--- config.mk ---
export PLATFORM = asap7
export DESIGN_NAME = hazard_ctrl_flat
export DESIGN_NICKNAME = d
export VERILOG_FILES = /design/src/rtl/hazard_ctrl_if.sv /design/src/rtl/hazard_ctrl.sv /design/src/flat_wrapper.sv
export SDC_FILE = /design/constraint.sdc
export NUM_CORES = 1
export LEC_CHECK = 0
export ABC_AREA = 1
export BUFFER_PORTS_ARGS = -buffer_cell BUFx2_ASAP7_75t_R
export CORE_UTILIZATION = 25
export CORNER = WC
export DETAILED_ROUTE_END_ITERATION = 12
export GPL_TIMING_DRIVEN = 0
export HOLD_SLACK_MARGIN = 15.0
export PLACE_DENSITY = 0.46
export SYNTH_ARGS = -nofsm -noshare
export SYNTH_HDL_FRONTEND = slang
export SYNTH_SLANG_ARGS = --single-unit
--- constraint.sdc ---
# times in ps, capacitances in fF
create_clock -name clk -period 1169 [get_ports clk]
set_input_delay 233.8 -clock clk [delete_from_list [all_inputs] [get_ports clk]]
set_output_delay 233.8 -clock clk [all_outputs]
set_load 0.5 [all_outputs]
--- src/rtl/hazard_ctrl_if.sv ---
`default_nettype none
// ============================================================================
//  Module      : hazard_ctrl_if
//  Description : Signal bundle between the IF/ID register, the hazard
//                scheduler and the ID stage.
//                master : pipeline side (drives instr_in, br_taken)
//                slave  : hazard_ctrl (drives instruction, holds, selects,
//                         debug state and performance counters)
//  Revision    : 1.0  initial release
// ============================================================================
interface hazard_ctrl_if;
   logic [31:0] instr_in;
   logic        br_taken;
   logic [31:0] instr_out;
   logic        pc_hold;
   logic        ifid_hold;
   logic [2:0]  ld_rs_fwd;
   logic [2:0]  ld_rt_fwd;
   logic [1:0]  state_out;
   logic [15:0] stall_cnt;
   logic [15:0] flush_cnt;

   modport master (
      output instr_in, br_taken,
      input  instr_out, pc_hold, ifid_hold, ld_rs_fwd, ld_rt_fwd,
             state_out, stall_cnt, flush_cnt
   );

   modport slave (
      input  instr_in, br_taken,
      output instr_out, pc_hold, ifid_hold, ld_rs_fwd, ld_rt_fwd,
             state_out, stall_cnt, flush_cnt
   );
endinterface
`default_nettype wire

--- src/rtl/hazard_ctrl.sv ---
`default_nettype none
// ============================================================================
//  Module      : hazard_ctrl
//  Description : Load-use hazard detection and bubble scheduling between the
//                IF/ID register and ID. Stalls PC and IF/ID for one cycle on
//                a load-use hazard, produces load-forward selects for the
//                instruction handed to ID, and squashes wrong-path
//                instructions after a JUMP or a taken BEQ.
//  Ports       : clk, rst (sync, active-high)
//                bus.instr_in / bus.br_taken         inputs
//                bus.instr_out, pc_hold, ifid_hold   ID-side outputs
//                bus.ld_rs_fwd / ld_rt_fwd           load-forward selects
//                bus.state_out                       FSM state (debug)
//                bus.stall_cnt / flush_cnt           performance counters
//  Parameters  : BR_FLUSH  total bubbles after br_taken (1..7)
//                JMP_FLUSH bubbles after a JUMP is passed to ID (0..7)
//  Macro       : HAZ_PERF_CNT_EN enables the saturating stall/flush counters;
//                when undefined both counters read 16'd0.
//  Revision    : 1.0  initial release
// ============================================================================
module hazard_ctrl #(
   parameter int BR_FLUSH  = 2,
   parameter int JMP_FLUSH = 1
) (
   input  wire logic   clk,
   input  wire logic   rst,
   hazard_ctrl_if.slave bus
);

   localparam logic [5:0]  c_OP_ADD   = 6'h01;
   localparam logic [5:0]  c_OP_LDW   = 6'h02;
   localparam logic [5:0]  c_OP_SDW   = 6'h03;
   localparam logic [5:0]  c_OP_BEQ   = 6'h04;
   localparam logic [5:0]  c_OP_JUMP  = 6'h05;
   localparam logic [5:0]  c_OP_STALL = 6'h3F;
   localparam logic [31:0] c_BUBBLE   = {c_OP_STALL, 26'd0};
   localparam logic [5:0]  c_H_INV    = 6'd32;

   // The br_taken cycle is itself the first bubble, so FLUSH only has to
   // supply BR_FLUSH-1 more; fcnt counts the FLUSH cycles left after this one.
   localparam logic [2:0] c_BR_LOAD  = (BR_FLUSH > 1)  ? 3'(BR_FLUSH - 2)  : 3'd0;
   localparam logic [2:0] c_JMP_LOAD = (JMP_FLUSH > 0) ? 3'(JMP_FLUSH - 1) : 3'd0;

   typedef enum logic [1:0] {
      RUN     = 2'd0,
      LDSTALL = 2'd1,
      FLUSH   = 2'd2
   } state_t;

   state_t      r_state, w_state_nxt;
   logic [2:0]  r_fcnt, w_fcnt_nxt;
   logic [5:0]  r_h1, r_h2, r_h3;
   logic [31:0] w_out, w_instr_out;
   logic        w_hold, w_flush_bub, w_hazard;

   // rt sits in [25:21] for the I-format ops, otherwise in [15:11]
   function automatic logic [4:0] f_rt(input logic [31:0] i);
      logic [5:0] op;
      op = i[31:26];
      if (op == c_OP_SDW || op == c_OP_BEQ || op == c_OP_LDW) return i[25:21];
      return i[15:11];
   endfunction

   // LDW's rt field is its destination, not a source
   function automatic logic f_rt_read(input logic [5:0] op);
      return !(op == c_OP_LDW || op == c_OP_JUMP || op == c_OP_STALL);
   endfunction

   function automatic logic f_rs_read(input logic [5:0] op);
      return !(op == c_OP_JUMP || op == c_OP_STALL);
   endfunction

   assign w_hazard = !r_h1[5] && f_rs_read(bus.instr_in[31:26]) &&
                     ((bus.instr_in[20:16] == r_h1[4:0]) ||
                      (f_rt_read(bus.instr_in[31:26]) && f_rt(bus.instr_in) == r_h1[4:0]));

   always_comb begin
      w_state_nxt = r_state;
      w_fcnt_nxt  = r_fcnt;
      w_out       = c_BUBBLE;
      w_hold      = 1'b0;
      w_flush_bub = 1'b0;
      if (bus.br_taken) begin
         // taken branch overrides every state, including a pending hazard
         w_flush_bub = 1'b1;
         w_fcnt_nxt  = c_BR_LOAD;
         w_state_nxt = (BR_FLUSH > 1) ? FLUSH : RUN;
      end else begin
         case (r_state)
            RUN: begin
               if (w_hazard) begin
                  w_hold      = 1'b1;
                  w_state_nxt = LDSTALL;
               end else if (bus.instr_in[31:26] == c_OP_JUMP) begin
                  w_out = bus.instr_in;
                  if (JMP_FLUSH > 0) begin
                     w_fcnt_nxt  = c_JMP_LOAD;
                     w_state_nxt = FLUSH;
                  end
               end else begin
                  w_out = bus.instr_in;
               end
            end
            LDSTALL: begin
               w_out       = bus.instr_in;
               w_state_nxt = RUN;
            end
            FLUSH: begin
               w_flush_bub = 1'b1;
               if (r_fcnt == 3'd0) w_state_nxt = RUN;
               else                w_fcnt_nxt  = r_fcnt - 3'd1;
            end
            default: w_state_nxt = RUN;
         endcase
      end
   end

   assign w_instr_out   = rst ? c_BUBBLE : w_out;
   assign bus.instr_out = w_instr_out;
   assign bus.pc_hold   = w_hold && !rst;
   assign bus.ifid_hold = w_hold && !rst;
   assign bus.state_out = rst ? RUN : r_state;

   // Forward selects refer to the loads now in MEM (h2) and WB (h3)
   always_comb begin
      bus.ld_rs_fwd = 3'd0;
      bus.ld_rt_fwd = 3'd0;
      if (f_rs_read(w_instr_out[31:26])) begin
         if (!r_h2[5] && w_instr_out[20:16] == r_h2[4:0])      bus.ld_rs_fwd = 3'd1;
         else if (!r_h3[5] && w_instr_out[20:16] == r_h3[4:0]) bus.ld_rs_fwd = 3'd2;
      end
      if (f_rt_read(w_instr_out[31:26])) begin
         if (!r_h2[5] && f_rt(w_instr_out) == r_h2[4:0])      bus.ld_rt_fwd = 3'd1;
         else if (!r_h3[5] && f_rt(w_instr_out) == r_h3[4:0]) bus.ld_rt_fwd = 3'd2;
      end
   end

   always_ff @(posedge clk) begin
      if (rst) begin
         r_state <= RUN;
         r_fcnt  <= 3'd0;
         r_h1    <= c_H_INV;
         r_h2    <= c_H_INV;
         r_h3    <= c_H_INV;
      end else begin
         r_state <= w_state_nxt;
         r_fcnt  <= w_fcnt_nxt;
         r_h3    <= r_h2;
         r_h2    <= r_h1;
         r_h1    <= (w_instr_out[31:26] == c_OP_LDW) ? {1'b0, w_instr_out[25:21]} : c_H_INV;
      end
   end

`ifdef HAZ_PERF_CNT_EN
   logic [15:0] r_stall_cnt, r_flush_cnt;

   always_ff @(posedge clk) begin
      if (rst) begin
         r_stall_cnt <= 16'd0;
         r_flush_cnt <= 16'd0;
      end else begin
         if (w_hold && r_stall_cnt != 16'hFFFF)      r_stall_cnt <= r_stall_cnt + 16'd1;
         if (w_flush_bub && r_flush_cnt != 16'hFFFF) r_flush_cnt <= r_flush_cnt + 16'd1;
      end
   end

   assign bus.stall_cnt = r_stall_cnt;
   assign bus.flush_cnt = r_flush_cnt;
`else
   assign bus.stall_cnt = 16'd0;
   assign bus.flush_cnt = 16'd0;
`endif

   // c_OP_ADD documents the R-format opcode used by the pipeline
   logic w_unused;
   assign w_unused = ^c_OP_ADD;

endmodule
`default_nettype wire

--- src/flat_wrapper.sv ---
// flat-port wrapper written by rule: the top's interface ports become plain ports
module hazard_ctrl_flat 
#(
   parameter int BR_FLUSH  = 2,
   parameter int JMP_FLUSH = 1
)
  (clk, rst, bus_instr_in, bus_br_taken, bus_instr_out, bus_pc_hold, bus_ifid_hold, bus_ld_rs_fwd, bus_ld_rt_fwd, bus_state_out, bus_stall_cnt, bus_flush_cnt);
  hazard_ctrl_if bus_i ();
  input  wire logic clk;
  input  wire logic rst;
  input wire logic [$bits(bus_i.instr_in)-1:0] bus_instr_in;
  input wire logic [$bits(bus_i.br_taken)-1:0] bus_br_taken;
  output wire logic [$bits(bus_i.instr_out)-1:0] bus_instr_out;
  output wire logic [$bits(bus_i.pc_hold)-1:0] bus_pc_hold;
  output wire logic [$bits(bus_i.ifid_hold)-1:0] bus_ifid_hold;
  output wire logic [$bits(bus_i.ld_rs_fwd)-1:0] bus_ld_rs_fwd;
  output wire logic [$bits(bus_i.ld_rt_fwd)-1:0] bus_ld_rt_fwd;
  output wire logic [$bits(bus_i.state_out)-1:0] bus_state_out;
  output wire logic [$bits(bus_i.stall_cnt)-1:0] bus_stall_cnt;
  output wire logic [$bits(bus_i.flush_cnt)-1:0] bus_flush_cnt;
  assign bus_i.instr_in = bus_instr_in;
  assign bus_i.br_taken = bus_br_taken;
  assign bus_instr_out = bus_i.instr_out;
  assign bus_pc_hold = bus_i.pc_hold;
  assign bus_ifid_hold = bus_i.ifid_hold;
  assign bus_ld_rs_fwd = bus_i.ld_rs_fwd;
  assign bus_ld_rt_fwd = bus_i.ld_rt_fwd;
  assign bus_state_out = bus_i.state_out;
  assign bus_stall_cnt = bus_i.stall_cnt;
  assign bus_flush_cnt = bus_i.flush_cnt;
  hazard_ctrl #(.BR_FLUSH(BR_FLUSH), .JMP_FLUSH(JMP_FLUSH)) u_core (.clk(clk), .rst(rst), .bus(bus_i));
endmodule
--- asap7_excerpts/config.mk ---
# Excerpt of asap7/config.mk
# A value set with ?= is a default, which the design's own settings replace.
export DONT_USE_CELLS          = *x1p*_ASAP7* *xp*_ASAP7*
export DONT_USE_CELLS          += SDF* ICG*
export MIN_ROUTING_LAYER       ?= M2
export MIN_CLK_ROUTING_LAYER   ?= M4
export MAX_ROUTING_LAYER       ?= M7
--- asap7_excerpts/tech.lef ---
# Excerpt of asap7/lef/asap7_tech_1x_201209.lef
LAYER M2
  TYPE ROUTING ;
  DIRECTION HORIZONTAL ;
  WIDTH 0.018 ;
  PITCH 0.045 0.036 ;
END M2
LAYER M3
  TYPE ROUTING ;
  DIRECTION VERTICAL ;
  PITCH 0.036 ;
  WIDTH 0.018 ;
END M3
LAYER M4
  TYPE ROUTING ;
  DIRECTION HORIZONTAL ;
  PITCH 0.048 ;
  WIDTH 0.024 ;
END M4
LAYER M5
  TYPE ROUTING ;
  DIRECTION VERTICAL ;
  PITCH 0.048 ;
  WIDTH 0.024 ;
END M5
LAYER M6
  TYPE ROUTING ;
  DIRECTION HORIZONTAL ;
  PITCH 0.064 ;
  WIDTH 0.032 ;
END M6
LAYER M7
  TYPE ROUTING ;
  DIRECTION VERTICAL ;
  PITCH 0.064 ;
  WIDTH 0.032 ;
  TYPE ROUTING ;
  DIRECTION VERTICAL ;
END M7
# Excerpt of asap7/lef/asap7sc7p5t_28_R_1x_220121a.lef
SITE asap7sc7p5t
  CLASS CORE ;
  SIZE 0.054 BY 0.270 ;
END asap7sc7p5t
--- asap7_excerpts/setRC.tcl ---
# Excerpt of asap7/setRC.tcl
# kohm/um and fF/um, for estimates until the routed wires are extracted.
set_layer_rc -layer M2 -resistance 4.62311E-02 -capacitance 1.84542E-01
set_layer_rc -layer M3 -resistance 3.63251E-02 -capacitance 1.53955E-01
set_layer_rc -layer M4 -resistance 2.03083E-02 -capacitance 1.89434E-01
set_layer_rc -layer M5 -resistance 1.93005E-02 -capacitance 1.71593E-01
set_layer_rc -layer M6 -resistance 1.18619E-02 -capacitance 1.76146E-01
set_layer_rc -layer M7 -resistance 1.25311E-02 -capacitance 1.47030E-01
set_wire_rc -signal -resistance 3.23151E-02 -capacitance 1.73323E-01
set_wire_rc -clock -resistance 5.13971E-02 -capacitance 1.44549E-01
--- asap7_excerpts/cells.lib ---
/* Excerpt of the cell library that the flow read, with its values unchanged. It holds, for a
   selection of cell families, the type with the most instances after synthesis (run 1). It also
   covers part of the worst setup path after layout (run 1). Some of that path's arcs have their
   delay table, in full. Further tables are examples, with their first few index points only. All
   files have the units and conditions of the first. Everything else is left out. */
/* asap7/lib/NLDM/asap7sc7p5t_INVBUF_RVT_SS_nldm_220122.lib.gz */
library (asap7sc7p5t_INVBUF_RVT_SS_nldm_211120) {
  delay_model : table_lookup;
  capacitive_load_unit (1,ff);
  leakage_power_unit : "1pW";
  time_unit : "1ps";
  voltage_unit : "1V";
  nom_temperature : 100;
  nom_voltage : 0.63;
  operating_conditions (PVT_0P63V_100C) {
    process : 1;
    temperature : 100;
    voltage : 0.63;
  }
  cell (BUFx2_ASAP7_75t_R) {
    area : 0.0729;
    leakage_power () {
      value : 1885.9;
    }
    pin (Y) {
      direction : output;
      function : "A";
    }
    pin (A) {
      direction : input;
      capacitance : 0.5065;
    }
  }
  cell (INVx1_ASAP7_75t_R) {
    area : 0.04374;
    leakage_power () {
      value : 707.158;
    }
    pin (Y) {
      direction : output;
      function : "!A";
    }
    pin (A) {
      direction : input;
      capacitance : 0.578766;
    }
  }
}
/* asap7/lib/NLDM/asap7sc7p5t_SIMPLE_RVT_SS_nldm_211120.lib.gz */
library (asap7sc7p5t_SIMPLE_RVT_SS_nldm_211120) {
  lu_table_template (delay_template_7x7_x1) {
    variable_1 : input_net_transition;
    variable_2 : total_output_net_capacitance;
  }
  power_lut_template (power_template_7x7_x1) {
    variable_1 : input_transition_time;
    variable_2 : total_output_net_capacitance;
  }
  cell (NAND2x1_ASAP7_75t_R) {
    area : 0.08748;
    leakage_power () {
      value : 1019.9;
    }
    pin (Y) {
      direction : output;
      function : "(!A) + (!B)";
      timing () {
        related_pin : "B";
        timing_sense : negative_unate;
        timing_type : combinational;
        cell_fall (delay_template_7x7_x1) {
          index_1 ("5, 10, 20, 40, 80, 160, 320");
          index_2 ("0.72, 1.44, 2.88, 5.76, 11.52, 23.04, 46.08");
          values ( \
            "9.04854, 12.295, 18.7377, 31.3295, 56.5121, 106.926, 207.685", \
            "10.6959, 13.9157, 20.2713, 32.9274, 58.1465, 108.504, 209.284", \
            "13.6523, 17.3212, 23.6727, 36.3268, 61.5266, 111.892, 212.49", \
            "17.6222, 22.6604, 30.5918, 43.5317, 68.4885, 118.522, 219.377", \
            "22.5577, 29.4689, 40.4363, 56.6554, 82.4762, 132.469, 232.882", \
            "28.3729, 38.0318, 53.0942, 75.6394, 108.877, 159.779, 261.03", \
            "34.65, 47.8183, 68.7592, 99.8869, 144.873, 213.552, 318.866" \
          );
        }
      }
      internal_power () {
        related_pin : "B";
        rise_power (power_template_7x7_x1) {
          index_1 ("5, 10, 20");
          index_2 ("0.72, 1.44");
          values ( \
            "0.154834, 0.159677", \
            "0.148475, 0.154539", \
            "0.143537, 0.146808" \
          );
        }
      }
    }
    pin (A) {
      direction : input;
      capacitance : 0.924899;
    }
    pin (B) {
      direction : input;
      capacitance : 0.924444;
    }
  }
  cell (NOR2x1_ASAP7_75t_R) {
    area : 0.08748;
    leakage_power () {
      value : 1352.53;
    }
    pin (Y) {
      direction : output;
      function : "(!A * !B)";
      timing () {
        related_pin : "B";
        timing_sense : negative_unate;
        timing_type : combinational;
        cell_rise (delay_template_7x7_x1) {
          index_1 ("5, 10, 20, 40, 80, 160, 320");
          index_2 ("0.72, 1.44, 2.88, 5.76, 11.52, 23.04, 46.08");
          values ( \
            "12.1889, 16.9342, 26.1668, 44.5129, 81.1016, 154.208, 300.317", \
            "13.4956, 18.2622, 27.5688, 45.9378, 82.7083, 155.675, 301.895", \
            "16.5138, 21.2471, 30.6211, 48.9933, 85.4895, 158.619, 304.702", \
            "20.4932, 26.8619, 36.9603, 55.316, 91.9271, 164.929, 310.919", \
            "25.4163, 33.7926, 47.462, 68.3238, 104.858, 177.894, 323.032", \
            "30.898, 42.3245, 60.5409, 88.2329, 130.883, 203.894, 349.498", \
            "36.5327, 51.5052, 75.9461, 112.316, 169.817, 256.109, 400.973" \
          );
        }
      }
      internal_power () {
        related_pin : "B";
        rise_power (power_template_7x7_x1) {
          index_1 ("5, 10");
          index_2 ("0.72, 1.44, 2.88");
          values ( \
            "0.179063, 0.181669, 0.1831", \
            "0.174262, 0.177388, 0.180003" \
          );
        }
      }
    }
    pin (A) {
      direction : input;
      capacitance : 0.940205;
    }
    pin (B) {
      direction : input;
      capacitance : 0.955654;
    }
  }
}
; ---- Yosys cells after proc, flatten, opt, wreduce, memory -nomap -nowiden
; Index checks and enable logic that the tools add are counted.
[totals]
ff_bits = 23
latch_bits = 0
ram_bits = 0
mem_bits_ro = 0
in_bits = 35
output_inout_bits = 74
wordCells = 104
n_memories = 0
[classes]
add_sub_neg = 1
multipliers = 0
n_div = 0
magnitude_cmp = 0
eq_ne = 25
n_shift = 0
n_mux = 37
bitwise_logic = 1
reduce_logical = 33
[ops]
columns = op, n
row1 = two-way mux 32 bit, 3
row2 = one-hot mux 32 bit (2 select lines), 1
row3 = two-way mux 5 bit, 8
row4 = equality test 5 bit, 6
row5 = "equality test 6 x 2 -> 1 bit, second input constant", 4
row6 = "equality test 6 x 3 -> 1 bit, second input constant", 4
row7 = two-way mux 3 bit, 7
row8 = two-way mux 2 bit, 7
row9 = "equality test 6 bit, second input constant", 2
row10 = logical OR 1 bit, 11
row11 = logical AND 1 bit, 8
row12 = two-way mux 1 bit, 8
row13 = zero test 1 bit, 6
row14 = two-way mux 6 bit, 1
row15 = one-hot mux 3 bit (2 select lines), 1
row16 = "inequality test 2 x 1 -> 1 bit, second input constant", 2
row17 = "inequality test 2 bit, second input constant", 2
row18 = "inequality test 4 x 2 -> 1 bit, second input constant", 1
row19 = one-hot mux 2 bit (2 select lines), 1
row20 = AND reduction 2 bit, 2
row21 = AND reduction 4 bit, 1
row22 = OR reduction 2 bit, 2
row23 = zero test 3 bit, 1
row24 = "inequality test 3 x 1 -> 1 bit, second input constant", 1
row25 = other kinds (7), 7

; ---- Longest topological paths before layout
; Gate-level depths: netlist (run 1).
[depth]
word_depth = 32
depth_mapped = 24

; ---- Worst setup path before layout (run 1)
; No wires, ideal clock.
[synth_timing]
path_type = input port to output port
startpoint = input port bus_instr_in[26]
endpoint = output port bus_ld_rt_fwd[1]
arrival_time_ps = 868.3
path_slack_ps = 66.9
path_stages = 23
path_cell_list = BUFx3 > INVx1 > NAND2x1 > NOR2x1 > OAI21x1 > BUFx4f > NAND2x1 > AOI21x1 > NOR3x1 > NAND3x1 > AOI21x1 > AOI21x1 > AND2x4 > INVx3 > AOI21x1 > BUFx6f > BUFx12f > NOR2x1 > OAI21x1 > NAND2x1 > NAND2x1 > NOR3x1 > NOR2x2
[synth_via]
elab_chain_cells = 27
[synth_rtl]
columns = item, line_no
row1 = "start, declared", flat_wrapper.sv:11  ; input wire logic [$bits(bus_i.instr_in)-1:0] bus_instr_in;
row2 = equality test 6 x 2 -> 1 bit or equality test 6 x 3 -> 1 bit (tied branches), hazard_ctrl.sv:60  ; if (op == c_OP_SDW || op == c_OP_BEQ || op == c_OP_LDW) return i[25:21];
row3 = logical OR 1 bit (2 in a row), hazard_ctrl.sv:60
row4 = two-way mux 1 bit, hazard_ctrl.sv:60
row5 = two-way mux 5 bit, hazard_ctrl.sv:61  ; return i[15:11];
row6 = equality test 5 bit, hazard_ctrl.sv:75  ; (f_rt_read(bus.instr_in[31:26]) && f_rt(bus.instr_in) == r_h1[4:0]));
row7 = logical AND 1 bit, hazard_ctrl.sv:75
row8 = logical OR 1 bit, hazard_ctrl.sv:74  ; ((bus.instr_in[20:16] == r_h1[4:0]) ||
row9 = logical AND 1 bit, hazard_ctrl.sv:73  ; assign w_hazard = !r_h1[5] && f_rs_read(bus.instr_in[31:26]) &&
row10 = [... 10 more ...], -
row11 = two-way mux 5 bit, hazard_ctrl.sv:61
row12 = two-way mux 5 bit, hazard_ctrl.sv:133  ; if (!r_h2[5] && f_rt(w_instr_out) == r_h2[4:0]) bus.ld_rt_fwd = 3'd1;
row13 = two-way mux 5 bit, hazard_ctrl.sv:132  ; if (f_rt_read(w_instr_out[31:26])) begin
row14 = equality test 5 bit, hazard_ctrl.sv:134  ; else if (!r_h3[5] && f_rt(w_instr_out) == r_h3[4:0]) bus.ld_rt_fwd = 3'd2;
row15 = logical AND 1 bit, hazard_ctrl.sv:134
row16 = two-way mux 2 bit, hazard_ctrl.sv:134
row17 = two-way mux 3 bit, hazard_ctrl.sv:133
row18 = two-way mux 3 bit *, hazard_ctrl.sv:132
row19 = "end, declared", flat_wrapper.sv:17  ; output wire logic [$bits(bus_i.ld_rt_fwd)-1:0] bus_ld_rt_fwd;
; Mark *: on every way between the ends. The rest lies on a longest branch, timed or not. The select of a mux whose other input is x is not followed.

; ---- Final worst setup path (run 1)
[layout_timing]
startpoint = input port bus_instr_in[27]
endpoint = output port bus_ld_rs_fwd[1]
[layout_via]
elab_chain_cells = 18
[layout_rtl]
columns = item, line_no
row1 = equality test 6 x 2 -> 1 bit or equality test 6 x 3 -> 1 bit (tied branches), hazard_ctrl.sv:60
row2 = logical OR 1 bit (2 in a row), hazard_ctrl.sv:60
row3 = two-way mux 1 bit, hazard_ctrl.sv:60
row4 = two-way mux 5 bit, hazard_ctrl.sv:61
row5 = equality test 5 bit, hazard_ctrl.sv:75
row6 = logical AND 1 bit, hazard_ctrl.sv:75
row7 = logical OR 1 bit, hazard_ctrl.sv:74
row8 = logical AND 1 bit, hazard_ctrl.sv:73
row9 = two-way mux 32 bit, hazard_ctrl.sv:91  ; if (w_hazard) begin
row10 = one-hot mux 32 bit (2 select lines) *, hazard_ctrl.sv:89  ; case (r_state)
row11 = two-way mux 32 bit *, hazard_ctrl.sv:83  ; if (bus.br_taken) begin
row12 = two-way mux 32 bit *, hazard_ctrl.sv:118  ; assign w_instr_out = rst ? c_BUBBLE : w_out;
row13 = equality test 5 bit, hazard_ctrl.sv:130  ; else if (!r_h3[5] && w_instr_out[20:16] == r_h3[4:0]) bus.ld_rs_fwd = 3'd2;
row14 = logical AND 1 bit, hazard_ctrl.sv:130
row15 = two-way mux 2 bit, hazard_ctrl.sv:130
row16 = two-way mux 3 bit, hazard_ctrl.sv:129  ; if (!r_h2[5] && w_instr_out[20:16] == r_h2[4:0]) bus.ld_rs_fwd = 3'd1;
row17 = two-way mux 3 bit *, hazard_ctrl.sv:128  ; if (f_rs_read(w_instr_out[31:26])) begin
row18 = "end, declared", flat_wrapper.sv:16  ; output wire logic [$bits(bus_i.ld_rs_fwd)-1:0] bus_ld_rs_fwd;
; Mark *: on every way between the ends. The rest lies on a longest branch, timed or not.

; ---- Cells and area after synthesis (run 1), for the excerpt's cell types
[synth_cell_usage]
columns = cell_type, n, area_um2
row1 = NAND2x1, 62, 5.424
row2 = NOR2x1, 57, 4.986
row3 = INVx1, 57, 2.493
row4 = BUFx2, 43, 3.135
row5 = types not in the excerpt (26), 168, 23.386
row6 = total, 387, 39.424

; ---- Cell delays on the worst setup path of the routed design (run 1)
; Extracted parasitics: loads include the wires, and delays are computed at the effective capacitance, not at the whole load.
[layout_launch]
path_type = input port to output port
port_arrival_ps = 233.8
[layout_path_arcs]
columns = cell_type, arc, edge_in_out, input_wire_delay_ps, in_slew_ps, load_cap_fF, arc_delay_ps
row1 = BUFx3, A to Y, fall to fall, 0.0, 0.1, 5.30, 31.0
row2 = INVx4, A to Y, fall to rise, 0.9, 26.3, 4.52, 19.1
row3 = BUFx2, A to Y, rise to rise, 0.2, 23.5, 1.07, 29.7
row4 = NAND2x1, B to Y, rise to fall, 0.1, 14.2, 0.57, 11.2
row5 = OR3x1, C to Y, fall to fall, 0.0, 12.6, 1.71, 52.0
row6 = NAND2x1, B to Y, fall to rise, 0.1, 29.0, 2.28, 31.0
row7 = NOR2x1, B to Y, rise to fall, 0.3, 44.3, 1.45, 26.8
row8 = OAI21x1, B to Y, fall to rise, 0.2, 25.9, 0.97, 15.5
row9 = NOR2x1, A to Y, rise to fall, 0.1, 30.7, 1.24, 23.8
row10 = NAND3x1, B to Y, fall to rise, 0.1, 23.6, 0.95, 25.6
row11 = AOI21x1, A2 to Y, rise to fall, 0.1, 35.0, 2.62, 26.9
row12 = AOI21x1, A2 to Y, fall to rise, 0.5, 34.9, 3.54, 40.5
row13 = BUFx3, A to Y, rise to rise, 0.4, 65.6, 1.65, 40.6
row14 = BUFx3, A to Y, rise to rise, 0.2, 16.5, 10.44, 46.0
row15 = AND2x4, B to Y, rise to rise, 0.7, 57.5, 3.57, 42.9
row16 = XNOR2x2, B to Y, rise to fall, 0.7, 21.9, 0.58, 53.1
row17 = OR3x1, A to Y, fall to fall, 0.0, 15.3, 0.91, 43.6
row18 = OR4x1, A to Y, fall to fall, 0.1, 20.6, 1.05, 55.4
row19 = NOR2x1, B to Y, fall to rise, 0.1, 25.7, 1.02, 19.7
row20 = BUFx2, A to Y, rise to rise, 0.1, 24.7, 0.75, 29.0
[layout_path_end]
arrival_time_ps = 901.9
t_required_ps = 935.2
path_slack_ps = 33.3

==> reports/results.tsv, run 1 <==
metric	value	unit
outcome	finished clean	
nets	560	
min_to	u_core.r_h2[5]	
cp_num_buf_inv	6	
cts_made_buffers	3	
dpl.cell_count	585	
max_freq	0.881	GHz
rows	46	
crit_path_end_kind	primary output	
hold_path_class	flip-flop to flip-flop	
num_vias	3284	
clkSlewWorstSetupHoldPaths	38	ps
core-area	156	um2
vdd_drop_max	0.251	mV
routedWlPerCell	1.64	um
power	44.3	uW
skew	3.89	ps
syn_area	39.4	um2
track_usage	5.71	%
path_class	input port to primary output	
synth_area_per_cell	0.102	um2
arrival	902	ps
root_buffer	BUFx4	
startpoint_type	input port	
cp_max_fo	10	
boundaryPins	109	
synth_top_area_cell	DFFHQNx1	
tightest_slew	89.6	ps
clkSinkCount	23	
grt_max_degree	13	
io_buffers	73	
crit_slowest_cell	OR4x1	
insertion_delay	76	ps
yosys_most_used_dff	DFFHQNx1	
dr.pass1.iters	2	
dieArea	212	um2
maxCapViolCount	0	
grt-ovfl-total	0	
fp.dieH	14.6	um
fin_crit	1136	ps
cp_num_cells	20	
synth_seq_area_share	17.0	%
areaGrowthSynthToFinish	34.2	%
gp_congestion	0.550	
routed_via_density	5.33	
yosysTopAreaCellShare	17.0	%
dp_hpwl	852	um
synth-async-reset-ratio	0	%
worst-endpoint-required	935	ps
diodes	0	
grt_pass1_vias	3115	
yosys-top-cells-area	DFFHQNx1, NAND2x1, NOR2x1	
relSlewSlack	72.0	%
drc	0	
clockBufferDepth	2	
netlist_instances	387	
rr_endpoint	u_core.r_h1[4]	
drive_above_1_share	44.1	%
grt_pass1_wl	1.53	mm
hold_path_depth	1	
post-route-period-util	97.2	%
whs	74.3	ps
fin_ws	33.3	ps
pre_cts_slack	-91.6	ps
die_x	14.6	um
ff2ff_path_depth	8	
finalNonFillerCells	616	
dpl_cell_area	48.9	um2
cp_top_family	simple AND/OR/NAND/NOR gates	
crit_chain	BUFx3 -> INVx4 -> BUFx2 -> NAND2x1 -> OR3x1 -> NAND2x1 -> NOR2x1 -> OAI21x1 -> NOR2x1 -> NAND3x1 -> AOI21x1 -> AOI21x1 -> BUFx3 -> BUFx3 -> AND2x4 -> XNOR2x2 -> OR3x1 -> OR4x1 -> NOR2x1 -> BUFx2	
cts_tree	done	
drtIter0Drc	17	
r2r_start	u_core.r_h1[3]	
setup_violations	0	
synth_most_common_cell	NAND2x1	
setup-tns-final	0	ps
power.leakage	767	nW
htreeDepth	1	
start_util	25.3	%
ctsHoldBuffers	0	
wl	1.01	mm
ys_top_cells_by_count	NAND2x1, INVx1, NOR2x1	
yosysWarnings	1	
drv_slew	0	
synthDistinctLibCells	30	
post-route-util	34.0	%
slowest_delay	55	ps
min_from	u_core.r_h1[5]	
drtAntennaViolNets	0	
ys_ff_latch	23	
r2r_slack	716	ps
design_area	52.9	um2
p_per_area	838	nW/um2
hold_violations	0	
[flip-flops by register name, summed over array words and instances, names as in the netlist]
signal,cells
u_core.r_h3,6
u_core.r_fcnt,3
u_core.r_state,2
u_core.r_h2,6
u_core.r_h1,6
[worst register-to-register path: stages, from the launching register on]
cell and delay [ps]:
DFFHQNx1 109, XNOR2x2 68, OR5x1 76, AOI21x1 33, AOI21x1 35, AND2x4 44
INVx5 19, NOR2x2 31, AND2x2 40
[cells by family after synthesis]
kind of cell / Yosys count / share of synthesized area, %
AO/OA/AOI/OAI: 57 / 17.0
XOR/XNOR: 15 / 6.10
buffers and inverters: 109 / 16.9
flip-flops: 23 / 17.0
other: 1 / 0.111
AND/OR/NAND/NOR: 182 / 42.8
[timing repair]
| action | in CTS | in global routing |
|---|---|---|
| pin swaps | 9 | 18 |
| endpoints found under the setup margin | 4 | 4 |
| gates cloned | 1 | 3 |
| setup buffers | 13 | 11 |
| gates resized for setup | 11 | 27 |
[cell usage in the layout (no fill, tap or decap), types with 2 or more instances in the layout]
cell type / count
INVx2: 2
NOR3x1: 5
BUFx6f: 8
XOR2x2: 10
OR3x1: 2
BUFx4: 3
AND2x4: 5
INVx1: 53
NOR2x1: 54
AO21x1: 2
BUFx3: 8
INVx3: 3
BUFx4f: 4
AOI21x1: 23
AND2x2: 33
TIELOx1: 34
NAND3x1: 4
NOR2x2: 5
OA211x2: 3
AND3x1: 8
XNOR2x2: 5
NAND2x1: 56
BUFx2: 129
AOI211x1: 3
NAND2x2: 6
OAI21x1: 23
OA21x2: 3
DFFHQNx1: 23
[final cells by class]
class                   instances  area, um2
inverters                      60       2.84
tie cells                      34       1.49
well taps                      92       2.68
fillers                       845        103
flip-flops and latches         23       6.71
multi-input cells             254       26.9
clock buffers                   4      0.379
repair buffers                101       7.96
plain buffers                  48       3.97
[how the worst max path moves through the flow]
stage / from / endpoint / slack, ps
finish: bus_instr_in[27] / bus_ld_rs_fwd[1] / 33
global route: bus_instr_in[31] / bus_ld_rt_fwd[1] / -3
CTS: bus_instr_in[28] / bus_ld_rt_fwd[1] / 0.6
detailed placement: bus_instr_in[31] / bus_ld_rt_fwd[1] / -92
global placement: bus_instr_in[31] / bus_ld_rt_fwd[1] / -91
floorplan: bus_instr_in[26] / bus_ld_rt_fwd[1] / 67
[power by group]
part	internal, mW	switching [mW]	total, mW	leakage, nW
sequential	0.0183	0.0000924	0.0184	60.4
combinational	0.00744	0.00791	0.0160	700
clock	0.00429	0.00559	0.00988	5.89
[metal layers]
layer / wire (um) / global-route usage [%]
M3: 462 / 10.9
M4: 78 / 1.92
M2: 427 / 13.1
M7: 0 / 0
M5: 44 / 1.78
M6: 0 / 0
No activity file was read; power rests on OpenSTA's default activity.
==> run 2, diff against run 1 <==
- CELL_PAD_IN_SITES_DETAIL_PLACEMENT: not set -> 1
- CELL_PAD_IN_SITES_GLOBAL_PLACEMENT: not set -> 1
- PLACE_DENSITY: 0.46 -> 0.71
==> reports/results.tsv, run 2 (synthesis gave the netlist of run 1 again) <==
metric	value	unit	change
io_buffers	73		unchanged
drtIter0Drc	30		+13
areaGrowthSynthToFinish	39.1	%	
core-area	156	um2	unchanged
tightest_slew	93.8	ps	+4.18 ps
routedWlPerCell	1.73	um	+5.2%
n_fill_cell	1014		+20%
r2r_slack	675	ps	-41 ps
dp_hpwl	892	um	+4.7%
dr_wl_m3	589	um	+27%
power_frac_comb	38.1	%	+1.9 points
wl_m2	357	um	-16%
cp_max_fo	5		-5
ff2ff_path_depth	11		+3
p_seq_share	40.0	%	-1.5 points
drtAntennaViolNets	0		unchanged
cts_tree	done		
vdd_drop_max	0.322	mV	+28%
num_vias	3392		+3.3%
root_buffer	BUFx4		
die_x	14.6	um	unchanged
grt_pass1_wl	1.64	mm	+7.3%
htreeDepth	1		unchanged
rows	46		unchanged
max_freq	0.879	GHz	-0.13%
grt_pass1_vias	3482		+12%
ctsHoldBuffers	0		unchanged
maxCapViolCount	0		unchanged
nets	575		+2.7%
outcome	finished clean		
setup-tns-final	0	ps	unchanged
p_int	30.9	uW	+3.2%
rsz0062_at_grt	yes		
hold_path_class	flip-flop to flip-flop		
dpl.cell_count	585		unchanged
fin_crit	1137	ps	+1.51 ps
track_usage	6.07	%	+0.36 points
drv_slew	0		unchanged
clkSlewWorstSetupHoldPaths	39	ps	about the same
gp_congestion	0.543		-1.2%
switching_share	31.0	%	+0.34 points
slowest_delay	48	ps	-7 ps
hold_violations	0		unchanged
p_per_area	838	nW/um2	about the same
crit_path_end_kind	primary output		
grt_use_m3	14.0	%	+3.1 points
top_usage_layer	M3		
dr.pass1.iters	2		unchanged
path_class	input port to primary output		
drc	0		unchanged
boundaryPins	109		unchanged
power.leakage	805	nW	+4.9%
final_cell_mix	BUFx2, INVx1, NAND2x1		
drive_above_1_share	46.8	%	+2.7 points
relSlewSlack	70.7	%	-1.3 points
top_regs	u_core.r_h1 x6, u_core.r_h2 x6, u_core.r_h3 x6		
cts_made_buffers	3		unchanged
grt_util_m2	11.0	%	-2.1 points
diodes	0		unchanged
finalNonFillerCells	631		+2.4%
path_common_cell	AOI21x1		
start_util	25.3	%	unchanged
dieArea	212	um2	unchanged
insertion_delay	77	ps	about the same
crit_chain	BUFx12f -> INVx5 -> NOR2x2 -> NAND2x2 -> AOI21x1 -> BUFx6f -> NOR2x2 -> OAI21x1 -> NAND2x1 -> NOR2x1 -> NAND3x1 -> AOI21x1 -> AOI21x1 -> AND2x4 -> BUFx2 -> OAI21x1 -> BUFx3 -> NAND2x1 -> AOI21x1 -> NOR2x1 -> NOR2x1 -> NAND3x1 -> NOR2x2 -> BUFx3		
grt_max_degree	13		unchanged
skew	4.23	ps	+0.337 ps
worst-endpoint-required	935	ps	about the same
m4_usage	1.56	%	-0.36 points
fp.dieH	14.6	um	unchanged
grt-ovfl-total	0		unchanged
dr_wl_m4	62	um	-21%
clkSinkCount	23		unchanged
crit_slowest_cell	AOI21x1		
post-route-period-util	97.3	%	+0.13 points
wl	1.09	mm	+7.8%
clockBufferDepth	2		unchanged
final_common_cell	BUFx2		
startpoint_type	input port		
hold_path_depth	1		unchanged
routed_via_density	5.38		+0.83%
p_clk_share	21.9	%	-0.4 points
setup_violations	0		unchanged
arrival	903	ps	+2 ps
switching_power	14.3	uW	+4.9%
power	46.0	uW	+3.7%
-- run 2: cell types whose count changed in the layout (fill, tap and decap cells not counted) --
cell and delta:
INVx5 +2, INVx3 -3, BUFx4f -3, BUFx3 +3
BUFx12f +3, NAND2x1 -4, NAND2x2 +4, INVx4 +1
NAND3x1 +1, NAND3x2 -1, BUFx2 +12, NOR2x1 -3
NOR2x2 +3
-- run 2: layout make-up --
type / count / area, um2 / share of cell area (%)
Clock buffer: 4 / 0.379 / 0.691
Multi-Input combinational cell: 254 / 27.2 / 49.5
Tap cell: 92 / 2.68 / 4.89
Sequential cell: 23 / 6.71 / 12.2
Buffer: 49 / 4.26 / 7.76
Timing Repair Buffer: 115 / 9.24 / 16.9
Inverter: 60 / 2.92 / 5.32
Tie cell: 34 / 1.49 / 2.71
-- run 2: power groups by stage --
| stage | clock network (mW) | logic [mW] | registers (mW) |
|---|---|---|---|
| after floorplan | 0 | 0.0101 | 0.0192 |
| after global placement | 0 | 0.0144 | 0.0192 |
| after detailed placement | 0 | 0.0146 | 0.0192 |
| after CTS | 0.0102 | 0.0157 | 0.0184 |
| after global routing | 0.0107 | 0.0185 | 0.0184 |
| final | 0.0101 | 0.0175 | 0.0184 |
-- run 2: per-stage QoR --
step	area [um2]	setup slack, ps	utilization, %	hold WS [ps]
after floorplan	40.9	66.9	-	73.1
after global placement	48.9	-83.7	31.4	74.1
after detailed placement	48.9	-97.0	31.4	74.8
after CTS	51.7	0.0970	33.2	75.4
after global routing	54.9	-5.74	35.3	78.2
final	54.9	31.8	35.3	75.0
-- run 2: what timing repair did --
item                                    4_1_cts  5_1_grt
endpoints found under the setup margin        4        4
resized for setup                            20       46
setup buffers                                21       16
pin swaps                                    17       38
gates cloned                                  3        3
-- run 2: routing by layer --
| layer | share of wire [%] | vias to the layer above |
|---|---|---|
| M1 | - | 1410 |
| M2 | 33 | 1731 |
| M3 | 54 | 163 |
| M4 | 5.7 | 88 |
| M5 | 7.6 | 0 |
| M6 | 0 | 0 |
| M7 | 0 | - |
-- run 2: worst max-delay path, delay by kind of cell --
kind / cells / cell delay, ps
simple gates: 12 / 303
buf+inv: 6 / 182
compound gates: 6 / 176
-- run 2: worst paths after layout --
kind,from,to
setup / recovery,bus_instr_in[28],bus_ld_rt_fwd[1]
setup reg to reg,u_core.r_h1[1],u_core.r_h1[4]
hold reg to reg,u_core.r_h1[5],u_core.r_h2[5]
hold / removal,u_core.r_h1[5],u_core.r_h2[5]
